==> src/rtl/alu_pkg.sv <==
// alu_pkg: shared ALU width default and 4-bit opcode map
package alu_pkg;
  localparam int WIDTH = 8;
  localparam logic [3:0] OP_ADD  = 4'h0;
  localparam logic [3:0] OP_SUB  = 4'h1;
  localparam logic [3:0] OP_INC  = 4'h2;
  localparam logic [3:0] OP_DEC  = 4'h3;
  localparam logic [3:0] OP_AND  = 4'h4;
  localparam logic [3:0] OP_OR   = 4'h5;
  localparam logic [3:0] OP_XOR  = 4'h6;
  localparam logic [3:0] OP_NOT  = 4'h7;
  localparam logic [3:0] OP_NAND = 4'h8;
  localparam logic [3:0] OP_NOR  = 4'h9;
  localparam logic [3:0] OP_XNOR = 4'hA;
  localparam logic [3:0] OP_SHL  = 4'hB;
  localparam logic [3:0] OP_SHR  = 4'hC;
  localparam logic [3:0] OP_ROL  = 4'hD;
  localparam logic [3:0] OP_ROR  = 4'hE;
  localparam logic [3:0] OP_MUL  = 4'hF;
endpackage

==> src/rtl/alu_core.sv <==
// alu_core: combinational result and carry; ports i_a/i_b operands, i_sl opcode, o_y result, o_c carry
module alu_core import alu_pkg::*; #(
  parameter int W = WIDTH
) (
  input  logic [W-1:0] i_a,
  input  logic [W-1:0] i_b,
  input  logic [3:0]   i_sl,
  output logic [W-1:0] o_y,
  output logic         o_c
);
  logic [2*W-1:0] w_prod;
  assign w_prod = {{W{1'b0}}, i_a} * {{W{1'b0}}, i_b};
  always_comb begin
    o_y = '0;
    o_c = 1'b0;
    case (i_sl)
      OP_ADD:  {o_c, o_y} = {1'b0, i_a} + {1'b0, i_b};
      OP_SUB:  {o_c, o_y} = {1'b0, i_a} - {1'b0, i_b};
      OP_INC:  {o_c, o_y} = {1'b0, i_a} + (W+1)'(1);
      OP_DEC:  {o_c, o_y} = {1'b0, i_a} - (W+1)'(1);
      OP_AND:  o_y = i_a & i_b;
      OP_OR:   o_y = i_a | i_b;
      OP_XOR:  o_y = i_a ^ i_b;
      OP_NOT:  o_y = ~i_a;
      OP_NAND: o_y = ~(i_a & i_b);
      OP_NOR:  o_y = ~(i_a | i_b);
      OP_XNOR: o_y = ~(i_a ^ i_b);
      OP_SHL:  {o_c, o_y} = {i_a, 1'b0};
      OP_SHR:  {o_y, o_c} = {1'b0, i_a};
      OP_ROL:  {o_c, o_y} = {i_a[W-1], i_a[W-2:0], i_a[W-1]};
      OP_ROR:  {o_y, o_c} = {i_a[0], i_a[W-1:1], i_a[0]};
      OP_MUL:  {o_c, o_y} = {|w_prod[2*W-1:W], w_prod[W-1:0]};
    endcase
  end
endmodule

==> src/rtl/alu.sv <==
// alu: registered ALU; A/B operands, SL opcode -> Su result, C carry, Z zero, S sign, P even parity (1-cycle latency)
module alu #(
  parameter int WIDTH = alu_pkg::WIDTH
) (
  input  logic             clk,
  input  logic             rst_n,
  input  logic [WIDTH-1:0] A,
  input  logic [WIDTH-1:0] B,
  input  logic [3:0]       SL,
  output logic [WIDTH-1:0] Su,
  output logic             C,
  output logic             Z,
  output logic             S,
  output logic             P
);
  logic [WIDTH-1:0] w_y;
  logic             w_c;
  alu_core #(.W(WIDTH)) u_core (.i_a(A), .i_b(B), .i_sl(SL), .o_y(w_y), .o_c(w_c));
  always_ff @(posedge clk or negedge rst_n) begin
    if (!rst_n) begin
      Su <= '0;
      C  <= 1'b0;
      Z  <= 1'b0;
      S  <= 1'b0;
      P  <= 1'b0;
    end else begin
      Su <= w_y;
      C  <= w_c;
      Z  <= ~|w_y;
      S  <= w_y[WIDTH-1];
      P  <= ~^w_y;
    end
  end
endmodule

==> config.mk <==
export PLATFORM = asap7
export DESIGN_NAME = alu
export DESIGN_NICKNAME = d
export VERILOG_FILES = /design/src/rtl/alu_pkg.sv /design/src/rtl/alu_core.sv /design/src/rtl/alu.sv
export SDC_FILE = /design/constraint.sdc
export NUM_CORES = 1
export LEC_CHECK = 0
export BUFFER_PORTS_ARGS = -buffer_cell BUFx2_ASAP7_75t_R
export CAP_MARGIN = 10
export CORE_UTILIZATION = 57
export CORNER = BC
export DETAILED_ROUTE_END_ITERATION = 10
export PLACE_DENSITY = 0.93
export SYNTH_ARGS = -nofsm -noshare
export SYNTH_HDL_FRONTEND = slang
export SYNTH_HIERARCHICAL = 1
export SYNTH_MINIMUM_KEEP_SIZE = 0
export SYNTH_SLANG_ARGS = --single-unit
==> constraint.sdc <==
# times in ps, capacitances in fF
create_clock -name clk -period 475 [get_ports clk]
set_input_delay 23.75 -clock clk [delete_from_list [all_inputs] [get_ports clk]]
set_output_delay 23.75 -clock clk [all_outputs]
set_load 2 [all_outputs]
==> key figures <==
Worst setup path
  • Max Fanout on Critical Path: 9
  • Crit path max-delay family: adder cells
  • Worst Setup End Kind: flop
  • Crit path launch type: primary input
  • Critical-path cell list: BUFx2 > NAND2x1 > FAx1 > FAx1 > XOR2x2 > FAx1 > INVx1 > FAx1 > INVx1 > FAx1 > XOR2x2 > XNOR2x2 > AO32x1 > OR4x1 > OR4x1 > XNOR2x2 > XNOR2x1 > XNOR2x1
  • CP most frequent cell: FAx1
  • Critical path's slowest cell: FAx1
  • Worst endpoint data arrival time: 468 ps
  • Critical path buffers and inverters: 3
  • Req. time, crit path: 490 ps
  • WS Path Type: primary input to flop
  • CP max stage delay: 51 ps

Min path
  • Worst hold path class: primary input to asynchronous set/reset pin

Power and ir drop
  • Int Power: 312 uW
  • Sequential power share: 7.2%
  • IR drop worst, VDD: 5540 uV
  • Switching part of the total: 44.8%
  • Switching power of the nets: 253 uW
  • Clock share of power: 4.0%
  • Leakage Power: 48.7 nW
  • Logic pwr share: 88.9%
  • Power per cell area: 8340 nW/um^2

Floorplan
  • Die Span X: 12.5 um
  • Die area: 155 sq um
  • # IOs: 34
  • Core Area: 107 sq um
  • Die Ht: 12.5 um
  • Initial Util: 58.3%
  • FP Rows: 38

Finish
  • Non-Filler Instances: 675
  • Syn-to-layout area delta: 8.58%
  • Final instance area: 67.7 sq um
  • Share of cells above drive strength 1: 44.7%
  • # diodes: 0
  • Nets: 665
  • Filler cells: 506

Drt
  • Routed length per instance: 2.12 um
  • Via count: 5202
  • # DRC: 0
  • DRT Pass-1 Iters: 6
  • Initial DRC Count: 173
  • Post-DRT Antenna Nets: 0
  • Via/cell ratio: 7.71
  • Routed WL: 1430 um

Clock tree
  • Clock buffers created by TritonCTS: 3
  • Clock tree from TritonCTS: built
  • Clock root cell: BUFx2
  • Clock Tree Buf Depth: 2
  • H-tree levels: 1
  • # resized after CTS: 0
  • Clock Sinks: 11
  • Clk slew on worst S/H paths: 14 ps
  • Buffer count from post-CTS setup fixing: 0
  • Hold buffer count at CTS: 1

Yosys
  • Synth top cells by count: INVx1, AND2x2, XNOR2x2
  • Most common cell in the synthesized netlist: INVx1
  • Sequential area share after synthesis: 6.69%
  • Top cells by area, synth: FAx1, XNOR2x2, AND2x2
  • Area leader, netlist: FAx1
  • Cell Area, Synth: 62.3 sq um
  • Cells after Synth: 557
  • Syn_area_per_cell: 0.112 sq um
  • Post-synth top area share: 14.1%
  • Post-synth top flop: DFFASRHQNx1
  • Synth Register Bits: 11
  • Yosys cell types: 42
  • Async set or reset register ratio after synthesis: 100%
  • Yosys warns: 33

STA
  • Final setup viols: 0
  • Final worst-path cycle share: 95.4%
  • Max-slew headroom: 67.6%
  • RSZ-0062 raised after global routing: no
  • Final hold violation count: 0
  • Worst setup margin: 21.9 ps
  • Final Critical Period: 453 ps
  • Highest clock rate: 2210 MHz
  • Worst hold margin: 4.49 ps
  • Worst Tran Pin Value: 104 ps
  • Post-Route Setup TNS: 0 ps
  • Max-slew violations: 0

GRT
  • Grt total ovfl: 0
  • GR Layer Usage M3: 25.0%
  • GR peak layer: M2
  • M2 Use GR: 25.9%
  • Pin count of the biggest net entering global routing: 26
  • Gr usage total: 11.5%
  • M4 Resource Use GR: 2.80%
  • Number of global-route vias before repair: 4865
  • First-pass GRT wire length: 2320 um

Run
  • Max-Cap Viols: 0

Run status
  • Status: completed

Place
  • Placed insts: 670
  • Port Buffer Count: 33
  • Place WS: -6.91 ps
  • Dpl hpwl: 1160 um
  • Dpl cell area: 67.3 sq um
  • Final GP Congestion: 0.625
[flip-flops by register name, summed over array words and instances (netlist names)]
signal,count
Z,1
P,1
Su,7
C,1
S,1
[metrics by stage]
stage	util [%]	total power, mW
2_1_floorplan	-	0.485
3_3_place_gp	63.0	0.530
3_5_place_dp	63.0	0.540
4_1_cts	63.3	0.565
5_1_grt	63.3	0.585
6_report	63.3	0.565
[final timing paths]
path,end,cells after the start,start
max in group asynchronous,Su[2],2,rst_n
min in group clk,Su[0],3,SL[1]
worst min-delay path,C,2,rst_n
worst max-delay path,P,18,A[2]
[layout by cell type, fill, tap and decap left out, types with 14 or more instances in the layout]
cell type	instances
AND2x2	66
AND3x1	17
AO21x1	27
AO32x1	20
BUFx2	38
BUFx3	30
FAx1	43
INVx1	86
MAJx2	21
NAND2x1	28
NOR2x1	14
OA21x2	18
XNOR2x2	46
[power by group through the flow]
stage          combinational [mW]  sequential [mW]  clock (mW)
2_1_floorplan               0.444           0.0413           0
3_3_place_gp                0.489           0.0414           0
3_5_place_dp                0.498           0.0414           0
4_1_cts                     0.501           0.0407      0.0226
5_1_grt                     0.520           0.0410      0.0235
6_report                    0.502           0.0406      0.0223
[cell type report]
class                      count  area [sq um]  share of cell area [%]
clock buffer                   4         0.292                   0.431
sequential                    11          4.17                    6.16
multi-input combinational    419          51.2                    75.7
tie                           11         0.481                   0.711
tap                           76          2.22                    3.27
timing repair buffer          66          5.39                    7.97
inverter                      88          3.88                    5.73
[kinds of logic after synthesis]
family,share of synthesized area (%)
flip-flops,6.69
AO/OA/AOI/OAI,22.3
buffers and inverters,11.0
XOR/XNOR,14.5
AND/OR/NAND/NOR,26.9
other,0.0702
adder cells (fa/ha/maj),18.5
[per-layer routing]
metal	wire (um)	part of all wire [%]	vias to the layer above
M3	748	52	520
M7	0	0	-
M4	240	17	55
M6	0	0	0
M1	-	-	1858
M5	31	2.2	0
M2	407	29	2769
Power figures use the tool's default switching activity.
